### config.mk
export PLATFORM = ihp-sg13g2
export DESIGN_NAME = enc_pulse_gen_flat
export DESIGN_NICKNAME = d
export VERILOG_FILES = /design/src/rtl/enc_pulse_gen_pkg.sv /design/src/rtl/enc_pulse_gen_if.sv /design/src/rtl/enc_pulse_stretch.sv /design/src/rtl/enc_pulse_gen.sv /design/src/flat_wrapper.sv
export SDC_FILE = /design/constraint.sdc
export NUM_CORES = 1
export LEC_CHECK = 0
export ABC_AREA = 1
export BUFFER_PORTS_ARGS = -buffer_cell sg13g2_buf_2
export CAP_MARGIN = 20
export CORE_MARGIN = 17
export CORE_UTILIZATION = 50
export DETAILED_ROUTE_END_ITERATION = 10
export HOLD_SLACK_MARGIN = 0.1
export PLACE_DENSITY = 0.71
export SLEW_MARGIN = 20
export SYNTH_ARGS = -nofsm -noshare
export SYNTH_HDL_FRONTEND = slang
export SYNTH_HIERARCHICAL = 1
export SYNTH_SLANG_ARGS = --single-unit
### constraint.sdc
create_clock -name clk -period 5.1 [get_ports clk]
set_clock_uncertainty 0.15 [all_clocks]
set_input_delay 0 -clock clk [delete_from_list [all_inputs] [get_ports clk]]
set_output_delay 0 -clock clk [all_outputs]
set_load 0.02 [all_outputs]
### src/rtl/enc_pulse_gen_pkg.sv
`default_nettype none
// ============================================================================
// Package  : enc_pulse_gen_pkg
// Brief    : Shared state encoding and default timing for the encoder blocks.
// Revision : 1.0 - initial release
// ============================================================================
package enc_pulse_gen_pkg;

    localparam int unsigned c_WIN_LEN_DEF = 1024;
    localparam int unsigned c_PULSE_W_DEF = 4;
    localparam int unsigned c_RATE_W      = 7;

    typedef enum logic [0:0] {
        ST_IDLE = 1'b0,
        ST_RUN  = 1'b1
    } enc_state_t;

endpackage
`default_nettype wire

### src/rtl/enc_pulse_gen_if.sv
`default_nettype none
// ============================================================================
// Interface : enc_pulse_gen_if
// Brief     : Rate handshake and pulse-train outputs of the encoder emulator.
// Revision  : 1.0 - initial release
// ============================================================================
interface enc_pulse_gen_if;
    import enc_pulse_gen_pkg::*;

    logic                en;
    logic [c_RATE_W-1:0] rate;
    logic                rate_valid;
    logic                rate_ready;
    logic                pulse;
    logic                new_clk;
    logic [c_RATE_W-1:0] sent;
    logic                active;

    modport master (
        output en, rate, rate_valid,
        input  rate_ready, pulse, new_clk, sent, active
    );

    modport slave (
        input  en, rate, rate_valid,
        output rate_ready, pulse, new_clk, sent, active
    );

endinterface
`default_nettype wire

### src/rtl/enc_pulse_stretch.sv
`default_nettype none
// ============================================================================
// Module   : enc_pulse_stretch
// Brief    : Turns a one-cycle start strobe into a PULSE_W-cycle high level.
// Revision : 1.0 - initial release
// ============================================================================
module enc_pulse_stretch
    import enc_pulse_gen_pkg::*;
#(
    parameter int unsigned PULSE_W = c_PULSE_W_DEF
) (
    input  wire logic clk,
    input  wire logic reset,
    input  wire logic i_start,
    output logic      o_pulse
);

    localparam int unsigned          c_CNT_W = $clog2(PULSE_W + 1);
    localparam logic [c_CNT_W-1:0]   c_LOAD  = c_CNT_W'(PULSE_W);

    logic [c_CNT_W-1:0] r_cnt;

    always_ff @(posedge clk) begin
        if (!reset) begin
            r_cnt <= '0;
        end else if (i_start) begin
            r_cnt <= c_LOAD;
        end else if (r_cnt != '0) begin
            r_cnt <= r_cnt - c_CNT_W'(1);
        end
    end

    assign o_pulse = (r_cnt != '0);

endmodule
`default_nettype wire

### src/rtl/enc_pulse_gen.sv
`default_nettype none
// ============================================================================
// Module   : enc_pulse_gen
// Brief    : Emulated encoder; spreads 'rate' pulses evenly over each window.
// Revision : 1.0 - initial release
// ============================================================================
module enc_pulse_gen
    import enc_pulse_gen_pkg::*;
#(
    parameter int unsigned WIN_LEN = c_WIN_LEN_DEF,
    parameter int unsigned PULSE_W = c_PULSE_W_DEF
) (
    input  wire logic      clk,
    input  wire logic      reset,
    enc_pulse_gen_if.slave bus
);

    localparam int unsigned          c_K_W    = $clog2(WIN_LEN);
    localparam int unsigned          c_ACC_W  = $clog2(WIN_LEN + 128);
    localparam logic [c_K_W-1:0]     c_K_LAST = c_K_W'(WIN_LEN - 1);
    localparam logic [c_ACC_W-1:0]   c_WIN    = c_ACC_W'(WIN_LEN);

    enc_state_t          r_state;
    enc_state_t          w_state_next;
    logic [c_K_W-1:0]    r_k;
    logic [c_ACC_W-1:0]  r_acc;
    logic [c_ACC_W-1:0]  w_acc_sum;
    logic [c_ACC_W-1:0]  w_acc_next;
    logic [c_RATE_W-1:0] r_act_rate;
    logic [c_RATE_W-1:0] r_pend_val;
    logic [c_RATE_W-1:0] w_rate_eff;
    logic [c_RATE_W-1:0] r_cnt;
    logic [c_RATE_W-1:0] w_cnt_next;
    logic [c_RATE_W-1:0] r_sent;
    logic                r_pend;
    logic                w_run;
    logic                w_first;
    logic                w_last;
    logic                w_load;
    logic                w_accept;
    logic                w_start;
    logic                w_pulse;

    always_comb begin
        w_state_next = r_state;
        w_run        = (r_state == ST_RUN);
        w_first      = w_run && (r_k == '0);
        w_last       = w_run && (r_k == c_K_LAST);
        w_load       = w_first && r_pend;
        w_accept     = bus.rate_valid && !r_pend;
        // A rate promoted on k=0 already drives this window's first add.
        w_rate_eff   = w_load ? r_pend_val : r_act_rate;
        w_acc_sum    = (w_first ? {c_ACC_W{1'b0}} : r_acc)
                     + {{(c_ACC_W - c_RATE_W){1'b0}}, w_rate_eff};
        w_start      = w_run && (w_acc_sum >= c_WIN);
        w_acc_next   = w_start ? (w_acc_sum - c_WIN) : w_acc_sum;
        w_cnt_next   = r_cnt + {{(c_RATE_W - 1){1'b0}}, w_start};
        case (r_state)
            ST_IDLE: if (bus.en)            w_state_next = ST_RUN;
            ST_RUN:  if (w_last && !bus.en) w_state_next = ST_IDLE;
            default:                        w_state_next = ST_IDLE;
        endcase
    end

    always_ff @(posedge clk) begin
        if (!reset) begin
            r_state <= ST_IDLE;
        end else begin
            r_state <= w_state_next;
        end
    end

    always_ff @(posedge clk) begin
        if (!reset) begin
            r_k        <= '0;
            r_acc      <= '0;
            r_act_rate <= '0;
            r_pend_val <= '0;
            r_pend     <= 1'b0;
            r_cnt      <= '0;
            r_sent     <= '0;
        end else begin
            if (w_load) begin
                r_act_rate <= r_pend_val;
                r_pend     <= 1'b0;
            end else if (w_accept) begin
                r_pend_val <= bus.rate;
                r_pend     <= 1'b1;
            end
            if (w_run) begin
                r_k   <= w_last ? '0 : r_k + c_K_W'(1);
                r_acc <= w_acc_next;
            end else begin
                r_k   <= '0;
                r_acc <= '0;
            end
            if (w_last) begin
                r_sent <= w_cnt_next;
                r_cnt  <= '0;
            end else begin
                r_cnt  <= w_cnt_next;
            end
        end
    end

    enc_pulse_stretch #(
        .PULSE_W (PULSE_W)
    ) u_stretch (
        .clk     (clk),
        .reset   (reset),
        .i_start (w_start),
        .o_pulse (w_pulse)
    );

    assign bus.rate_ready = !r_pend;
    assign bus.pulse      = w_pulse;
    assign bus.new_clk    = w_last;
    assign bus.sent       = r_sent;
    assign bus.active     = w_run;

endmodule
`default_nettype wire

### src/flat_wrapper.sv
// flat-port wrapper written by rule: the top's interface ports become plain ports
module enc_pulse_gen_flat import enc_pulse_gen_pkg::*;
#(
    parameter int unsigned WIN_LEN = c_WIN_LEN_DEF,
    parameter int unsigned PULSE_W = c_PULSE_W_DEF
)
  (clk, reset, bus_en, bus_rate, bus_rate_valid, bus_rate_ready, bus_pulse, bus_new_clk, bus_sent, bus_active);
  enc_pulse_gen_if bus_i ();
  input  wire logic clk;
  input  wire logic reset;
  input wire logic [$bits(bus_i.en)-1:0] bus_en;
  input wire logic [$bits(bus_i.rate)-1:0] bus_rate;
  input wire logic [$bits(bus_i.rate_valid)-1:0] bus_rate_valid;
  output wire logic [$bits(bus_i.rate_ready)-1:0] bus_rate_ready;
  output wire logic [$bits(bus_i.pulse)-1:0] bus_pulse;
  output wire logic [$bits(bus_i.new_clk)-1:0] bus_new_clk;
  output wire logic [$bits(bus_i.sent)-1:0] bus_sent;
  output wire logic [$bits(bus_i.active)-1:0] bus_active;
  assign bus_i.en = bus_en;
  assign bus_i.rate = bus_rate;
  assign bus_i.rate_valid = bus_rate_valid;
  assign bus_rate_ready = bus_i.rate_ready;
  assign bus_pulse = bus_i.pulse;
  assign bus_new_clk = bus_i.new_clk;
  assign bus_sent = bus_i.sent;
  assign bus_active = bus_i.active;
  enc_pulse_gen #(.WIN_LEN(WIN_LEN), .PULSE_W(PULSE_W)) u_core (.clk(clk), .reset(reset), .bus(bus_i));
endmodule
# After elaboration in Yosys (flattened, before gate mapping)
# Index checks and enable logic that the tools add are counted.
[op_classes]
add_sub_neg = 5
n_lt_le_gt_ge = 1
n_eq_ne = 1
n_mux = 8
n_bitwise = 3
n_reduce_logical = 17
[op_table]
columns = ["op", "count"]
rows = [
  ["two-way mux 11 bit", 2],
  ["adder 11 x 7 -> 11 bit", 1],
  [">= comparator 11 bit (second input constant)", 1],
  ["subtractor 11 bit (second input constant)", 1],
  ["adder 10 x 1 -> 10 bit (second input constant)", 1],
  ["equality test 10 bit (second input constant)", 1],
  ["zero test 10 bit", 1],
  ["adder 7 x 1 -> 7 bit", 1],
  ["two-way mux 7 bit", 1],
  ["logical AND 1 bit", 6],
  ["two-way mux 3 bit", 2],
  ["OR reduction 2 bit", 3],
  ["AND reduction 2 bit", 2],
  ["NOT 1 bit", 3],
  ["nonzero test 3 bit", 1],
  ["OR reduction 3 bit", 1],
  ["subtractor 3 x 1 -> 3 bit (second input constant)", 1],
  ["zero test 1 bit", 2],
  ["two-way mux 1 bit", 2],
  ["case mux 1 bit (2 select lines)", 1],
  ["nonzero test 2 bit", 1],
]
[word_totals]
reg_bits = 54
input_bits = 11
output_inout_bits = 11
word_cells = 45

# Logic depth before layout (Yosys ltp)
# Gate-level depths: netlist of the first run.
[depth]
depth_word = 8
depth_mapped = 24
mapped_depth_nobuf = 24

# Modules after synthesis
# The synthesis of the first run kept the hierarchy.
[modules_own_cells]
columns = ["module", "n_inst", "cells_per_inst", "area_each_um2", "seq_area_each_um2"]
rows = [
  ["enc_pulse_gen", 1, 288, 4477.9, 2498.4],
  ["enc_pulse_stretch", 1, 15, 264.9, 147.0],
]

# Least setup slack after synthesis of the first run
# No wires, ideal clock.
[synth_path]
kind = "register to register"
startpoint = "register u_core.r_state (netlist: u_core/bus.active)"
endpoint = "register u_core.r_sent[6] (netlist: u_core/bus.sent[6])"
setup_ps = 118
t_arrival_ps = 2028
required_ps = 4832
setup_slack_ps = 2804
stages_incl_launch_ff = 21
path_buffers = 1
period_less_slack_ps = 2296
cell_sequence = "dfrbpq_1 nand2_1 nor2_2 nand3_1 buf_4 o21ai_1 xor2_1 nand2_2 nand2_2 nand2_2 nand3_1 nand3_1 nand2_2 a21oi_2 nor3_2 nand3_1 nor3_2 nand3_1 nand2_1 nand2_1 nand2_1"
[synth_via]
elab_chain_cells = 7
word_cells_on_any_way = 9
classes_between = "2 x add/sub; 1 x order compare; 2 x mux; 4 x reduce/logical"
[synth_rtl]
columns = ["element", "line_no", "rtl"]
rows = [
  ["start: declaration", "enc_pulse_gen.sv:23", "enc_state_t r_state;"],
  ["start signal: assignment", "enc_pulse_gen.sv:69", "r_state <= w_state_next;"],
  ["logical AND 1 bit", "enc_pulse_gen.sv:47", "w_first = w_run && (r_k == '0);"],
  ["logical AND 1 bit", "enc_pulse_gen.sv:49", "w_load = w_first && r_pend;"],
  ["two-way mux 7 bit", "enc_pulse_gen.sv:52", "w_rate_eff = w_load ? r_pend_val : r_act_rate;"],
  ["adder 11 x 7 -> 11 bit", "enc_pulse_gen.sv:54", "+ {{(c_ACC_W - c_RATE_W){1'b0}}, w_rate_eff};"],
  [">= comparator 11 bit", "enc_pulse_gen.sv:55", "w_start = w_run && (w_acc_sum >= c_WIN);"],
  ["logical AND 1 bit", "enc_pulse_gen.sv:55", ""],
  ["adder 7 x 1 -> 7 bit", "enc_pulse_gen.sv:57", "w_cnt_next = r_cnt + {{(c_RATE_W - 1){1'b0}}, w_start};"],
  ["end signal: assignment", "enc_pulse_gen.sv:98", "r_sent <= w_cnt_next;"],
  ["end: declaration", "enc_pulse_gen.sv:34", "logic [c_RATE_W-1:0] r_sent;"],
]
# Several ways; a longest one is shown, not always the timed one.
# A chain may end at the register's enable or synchronous reset.

# Worst setup path in the final report of the first run
# Ends and elaborated chain as after synthesis.

==> reports/results.ini, run 1 <==
[run_status]
status=complete, no violations

[setup_path]
worstReg2RegStart=u_core/bus.active
cp-start-kind=flip-flop
crit_family=simple AND/OR/NAND/NOR gates
critical_path_class=reg -> reg
endpoint_kind=flip-flop
cp_data_arrival_time_ps=2580
cpMostUsedCell=nand3_1
rr_worst_depth=22
crit_fanout=8
crit_chain=nand2_1, nor2_2, nand3_1, buf_1, nand2b_1, o21ai_1, xor2_1, nand2_2, nand2_2, nand2_2, nand3_1, nand3_1, nand2_2, nand3_1, nand2_1, nor3_2, nand3_1, nor3_2, nand3_1, nand2_1, nand2_1, nand2_1
slowest_delay_ps=260
crit_start=u_core/bus.active
reg2reg_slack_ps=2480
cp.required_ps=5070
slowest_stage=dfrbpq_1
reg2reg_to=u_core/bus.sent[6]
worst-path-buf-inv=1

[floorplan]
dieArea_mm2=0.0173
core_mm2=0.00916
start_util_pct=51.8
die_height_um=131
n_tap_cell=0
num_rows=25
ios=22
die_x_um=131

[job]
cap_violations=0

[power]
power.leakage_nw=235
power_frac_clock_pct=18.8
pwr-share-comb_pct=8.0
power_frac_seq_pct=73.2
swShare_pct=15.8
p_sw_mw=0.128
p_per_area_mw_per_mm2=141
vdd_drop_max_v=0.00177
intPower_mw=0.684

[finish]
drive_above_1_share_pct=12.7
final_nets=420
final_cell_mix=dfrbpq_1 (54), tiehi (54), inv_1 (41), nand2_1 (41), nor2_1 (39)
stdcell_count=409
n_antenna_cell=0
syn_to_final_growth_pct=21.8

[synth]
yosysUniqueCellTypes=27
netlist_area_mm2=0.00474
avgSynthCellArea_um2=15.7
ys_seq_area_share_pct=55.8
synth-main-ff-cell=dfrbpq_1
ys_seq_elements=54
syn-instance-count=303
ys_warn_count=5

[timing]
drv_slew=0
setup_tns_ps=0
worst_pin_slew_ps=319
setup_viol=0
drv_fanout=0
slew_headroom_pct=87.3
hold_violations=0
grt_setup_unrepaired=false
min_period_over_period_pct=51.3
fmax_mhz=382
fin_crit_ps=2620

[route]
avgViaCountPerCell=4.87
drt_iter0_markers=100
metal3_length_um=2780
drc=0
drt-metal2-wl_um=4020
postRouteAntennaNets=0
dr.pass1.iters=4
wl_per_cell_um=16.8
dr_wl_metal4_um=68
vias=1991
wirelength_um=6870

[grt]
grt_first_pass_wirelength_um=11900
gr-usage-all-layers_pct=5.94
overflow=0
antenna_found_initial=0
grt_pass1_vias=2205
grt_max_degree=9

[place]
dp_cells=379
gp_congestion=0.459
dp_hpwl_um=5220
port_buffers=21

[min_path]
worstHoldStart=u_core/r_k[0]
hold_end=u_core/r_k[0]
min_path_type=reg -> reg
worstHoldPathCells=1

[clocking]
cts.sinks=54
cts_buffers=9
cts.root.buffer_cell=buf_4
cts_hold_buf=19
clock_latency_ps=230
cts_tree=built
h-tree-depth=3
clockBufferDepth=2
ctsResizeCount=0
clk_pin_slew_ps=50
cts_setup_buffers=0

[synth_stat cells, types with 2 or more instances]
cell type  count  area (um2)
xor2_1         6        87.1
o21ai_1       27         245
xnor2_1        6        87.1
inv_2          2        14.5
nand2_1       41         298
nand4_1        2        21.8
nor3_2         2        32.7
buf_1          2        14.5
nor2b_1       13         118
nand3_1       10        90.7
and2_1         2        18.1
nand2b_2       2        29.0
nor2_2         7        76.2
nand2_2        7        76.2
inv_1         39         212
nor2_1        39         283
nor3_1        11        99.8
tiehi          2        14.5
dfrbpq_1      54        2650
or2_1          2        18.1
a21oi_1       17         154
nand2b_1       5        45.4
[area by class of cell]
type / count / area [um2]
Clock inverter: 2 / 10.9
Clock buffer: 9 / 131
Tie cell: 55 / 399
Sequential cell: 54 / 2650
Inverter: 41 / 227
Fill cell: 502 / 3390
Timing Repair Buffer: 46 / 544
Multi-Input combinational cell: 202 / 1820
[per-stage QoR]
step           power, mW  hold slack, ps  worst slack (ps)  utilization [%]  area [um2]
2_1_floorplan      0.641           -60.2              2800                -        5120
3_3_place_gp       0.655            15.3              2580             58.1        5330
3_5_place_dp       0.656            19.9              2510             58.1        5330
4_1_cts            0.820             146              2490             63.0        5780
5_1_grt            0.843             159              2200             63.0        5780
6_report           0.813             138              2480             63.0        5780
[flip-flops by register name, indices dropped and copies added, names as in the netlist]
register / count
u_core/bus.active: 1
u_core/bus.sent: 7
u_core/r_acc: 11
u_core/r_act_rate: 7
u_core/r_cnt: 7
u_core/r_k: 10
u_core/r_pend: 1
u_core/r_pend_val: 7
u_core/u_stretch/r_cnt: 3
[logic make-up (layout without fill, tap and decap cells)]
family	Yosys count	count (layout)	synth area share, %
other	3	55	0.459
buffers and inverters	44	98	5.39
DFF	54	54	55.8
AOI/OAI and AO/OA	45	45	8.72
xor gates and xnor gates	12	12	3.67
and+or+nand+nor	145	145	26.0
[per-layer routing]
| metal | track usage, % | part of all wire [%] |
|---|---|---|
| Metal4 | 0 | 0.99 |
| Metal3 | 9.12 | 40 |
| Metal5 | 0 | 0 |
| Metal2 | 15.4 | 59 |
[power by group through the flow]
stage / clock network (mW) / logic, mW / registers (mW)
3_3_place_gp: 0 / 0.0519 / 0.603
3_5_place_dp: 0 / 0.0530 / 0.603
6_report: 0.153 / 0.0646 / 0.595
2_1_floorplan: 0 / 0.0393 / 0.601
5_1_grt: 0.175 / 0.0730 / 0.595
4_1_cts: 0.161 / 0.0642 / 0.595
[how the worst max path moves through the flow]
stage | end | slack (ps) | cells after the start
after detailed placement | u_core/bus.sent[6] | 2510 | 22
after global routing | u_core/bus.sent[6] | 2200 | 21
final | u_core/bus.sent[6] | 2480 | 22
after CTS | u_core/bus.sent[6] | 2490 | 22
after global placement | u_core/bus.sent[6] | 2580 | 22
after floorplan | u_core/bus.sent[6] | 2800 | 20
Note: power is estimated with default switching activity, not from simulation.
==> run 2, diff against run 1 <==
Settings changed: ABC_AREA 1 to 0, PLACE_DENSITY 0.71 to 0.7.
Clock period 5.1 ns to 2.46 ns, I/O delays scaled along.
==> run 2 against run 1 <==
Against the previous run:
- final cell count grew 8.6%
- die area grew 8.6%
- via count grew 21%
- flip-flop and latch count is the same
- synthesized cell count grew 10%
- clock-buffer cell count is the same
- first-iteration DRC count grew 16%
- cell area grew 10%
- sequential power grew 110%
- critical path depth shrank 12
- fmax grew 15%
- power grew 110%
- highest routed layer unchanged
==> reports/results.ini, run 2 <==
[floorplan]
ios=22  ; unchanged
die_height_um=137  ; +4.2%
num_rows=26  ; +4.0%
n_tap_cell=0  ; unchanged
core_mm2=0.0100  ; +9.7%
die_x_um=137  ; +4.2%
start_util_pct=52.7  ; +0.98 points
dieArea_mm2=0.0188  ; +8.6%

[route]
drt_iter0_markers=116  ; +16%
drt-metal2-wl_um=4670  ; +16%
wirelength_um=8420  ; +23%
metal3_length_um=3690  ; +33%
wl_per_cell_um=19.0  ; +13%
drc=0  ; unchanged
dr.pass1.iters=4  ; unchanged
avgViaCountPerCell=5.45  ; +12%
dr_wl_metal4_um=67  ; -1.5%
postRouteAntennaNets=0  ; unchanged
vias=2419  ; +21%

[job]
cap_violations=0  ; unchanged

[clocking]
h-tree-depth=3  ; unchanged
cts_tree=built
clock_latency_ps=240  ; about the same
clockBufferDepth=2  ; unchanged
cts.root.buffer_cell=buf_4
cts_buffers=9  ; unchanged
cts.sinks=54  ; unchanged
clk_pin_slew_ps=50  ; about the same

[timing]
slew_headroom_pct=85.1  ; -2.2 points
min_period_over_period_pct=92.8  ; +42 points
hold_violations=0  ; unchanged
setup_tns_ps=0  ; unchanged
fin_ws_ps=177  ; -2310 ps
drv_slew=0  ; unchanged
setup_viol=0  ; unchanged
fmax_mhz=438  ; +15%
worst_pin_slew_ps=374  ; +55.2 ps
fin_crit_ps=2280  ; -333 ps
grt_setup_unrepaired=false
drv_fanout=0  ; unchanged

[power]
vdd_drop_max_v=0.00715  ; +300%
power.total_mw=1.69  ; +110%
power.leakage_nw=259  ; +10%
p_per_area_mw_per_mm2=265  ; +88%

[grt]
gr-usage-all-layers_pct=6.64  ; +0.71 points
grt_first_pass_wirelength_um=14500  ; +22%
grt_max_degree=9  ; unchanged
overflow=0  ; unchanged
grt_pass1_vias=2444  ; +11%
antenna_found_initial=0  ; unchanged

[finish]
drive_above_1_share_pct=8.11  ; -4.6 points
reg_top3=u_core/r_acc (11), u_core/r_k (10)
final_nets=455  ; +8.3%
final_cell_mix=dfrbpq_1 (54), tiehi (54), nand2_1 (44)
n_antenna_cell=0  ; unchanged
largest_register_ffs=11  ; unchanged
syn_to_final_growth_pct=20.1
largest_register=u_core/r_acc

[setup_path]
cp.required_ps=2420  ; -2650 ps
cp-start-kind=flip-flop
critical_path_class=reg -> reg
endpoint_kind=flip-flop
crit_fanout=6  ; -2
cp_data_arrival_time_ps=2240  ; -340 ps

[place]
dp_hpwl_um=6360  ; +22%
gp_congestion=0.473  ; +3.0%
pre_cts_slack_ps=74.3  ; -2430 ps
port_buffers=21  ; unchanged

[synth]
synth_top_area_share_pct=49.9  ; -5.9 points
ys_seq_area_share_pct=49.9  ; -5.9 points
synth_most_common_cell=dfrbpq_1
synth_commonest_cells=dfrbpq_1 (54), nand2_1 (44), nor2_1 (36)
synth_area_leaders=dfrbpq_1 (50%), nand2_1 (6.0%), xnor2_1 (5.5%)
yosysUniqueCellTypes=29  ; +7.4%
synth.largest_area_cell=dfrbpq_1
avgSynthCellArea_um2=15.9  ; +1.4%
syn-instance-count=334  ; +10%
netlist_area_mm2=0.00530  ; +12%
ys_warn_count=5  ; unchanged
ys_seq_elements=54  ; unchanged
synth-main-ff-cell=dfrbpq_1

[run_status]
status=complete, no violations

[min_path]
min_path_type=reg -> reg

run 2: changes by cell type after synthesis, moves of 4 or more:
cell / before / now
inv_1: 39 / 20
nor2b_1: 13 / 4
buf_1: 2 / 8
xnor2_1: 6 / 20
and2_1: 2 / 7
a21oi_1: 17 / 28
nor2_2: 7 / 0
nand2_2: 7 / 1
nand2b_1: 5 / 13
and4_1: 0 / 4
mux2_1: 0 / 5
a221oi_1: 0 / 8
or2_1: 2 / 8
run 2: routing by layer:
| layer | up-vias | share of wire, % | global-route usage (%) |
|---|---|---|---|
| Metal1 | 1329 | - | - |
| Metal5 | - | 0 | 0 |
| Metal2 | 1066 | 55 | 17.8 |
| Metal3 | 24 | 44 | 9.80 |
| Metal4 | 0 | 0.80 | 0 |
run 2: cell families (layout without fill, tap and decap cells):
| logic type | count (synthesis) | after routing | share of synthesized area (%) |
|---|---|---|---|
| flip-flops | 54 | 54 | 49.9 |
| multiplexers | 5 | 5 | 1.71 |
| buffers and inverters | 29 | 87 | 3.42 |
| other | 3 | 55 | 0.411 |
| XOR/XNOR | 28 | 28 | 7.67 |
| AND/OR/NAND/NOR | 146 | 146 | 23.9 |
| AO/OA/AOI/OAI | 69 | 69 | 12.9 |
run 2: layout make-up:
class                           count  area, um2
Inverter                           20        109
Timing Repair Buffer               56        619
Clock buffer                        9        131
Fill cell                         520       3680
Sequential cell                    54       2650
Clock inverter                      2       10.9
Multi-Input combinational cell    248       2450
Tie cell                           55        399
run 2: power by group:
group	switching [mW]	total, mW	internal [mW]
clock network	0.189	0.327	0.137
logic	0.0741	0.136	0.0615
registers	0.0147	1.22	1.21
run 2: through the flow:
step	instance area (um2)	hold WS, ps	cells	utilization [%]
floorplan	5680	-62.6	386	-
detailed placement	5900	22.6	412	58.7
finish	6360	136	444	63.3
global placement	5900	17.3	412	58.7
global route	6360	133	444	63.3
CTS	6350	139	442	63.2
run 2: final timing paths:
kind | startpoint | end | slack (ps) | cells after the start
worst min-delay path | u_core/bus.sent[5] | u_core/bus.sent[5] | 140 | 2
worst max-delay path | u_core/r_k[0] | u_core/bus.sent[3] | 180 | 10
worst min register to register | u_core/bus.sent[5] | u_core/bus.sent[5] | 140 | 2
worst max register to register | u_core/r_k[0] | u_core/bus.sent[3] | 180 | 10
run 2: what timing repair did:
action,CTS,global route
resized for setup,0,0
endpoints found under the setup margin,0,14
endpoints found under the hold margin,25,0
setup buffers,0,2
hold buffers,19,0
run 2: critical path: stages (launching register included):
cell and delay [ps]:
dfrbpq_1 240, nor4_2 240, nand4_1 130, buf_2 130, mux2_1 150, nor4_2 220
mux2_1 220, a221oi_1 340, nor2_1 110, xnor2_1 130, o21ai_1 110
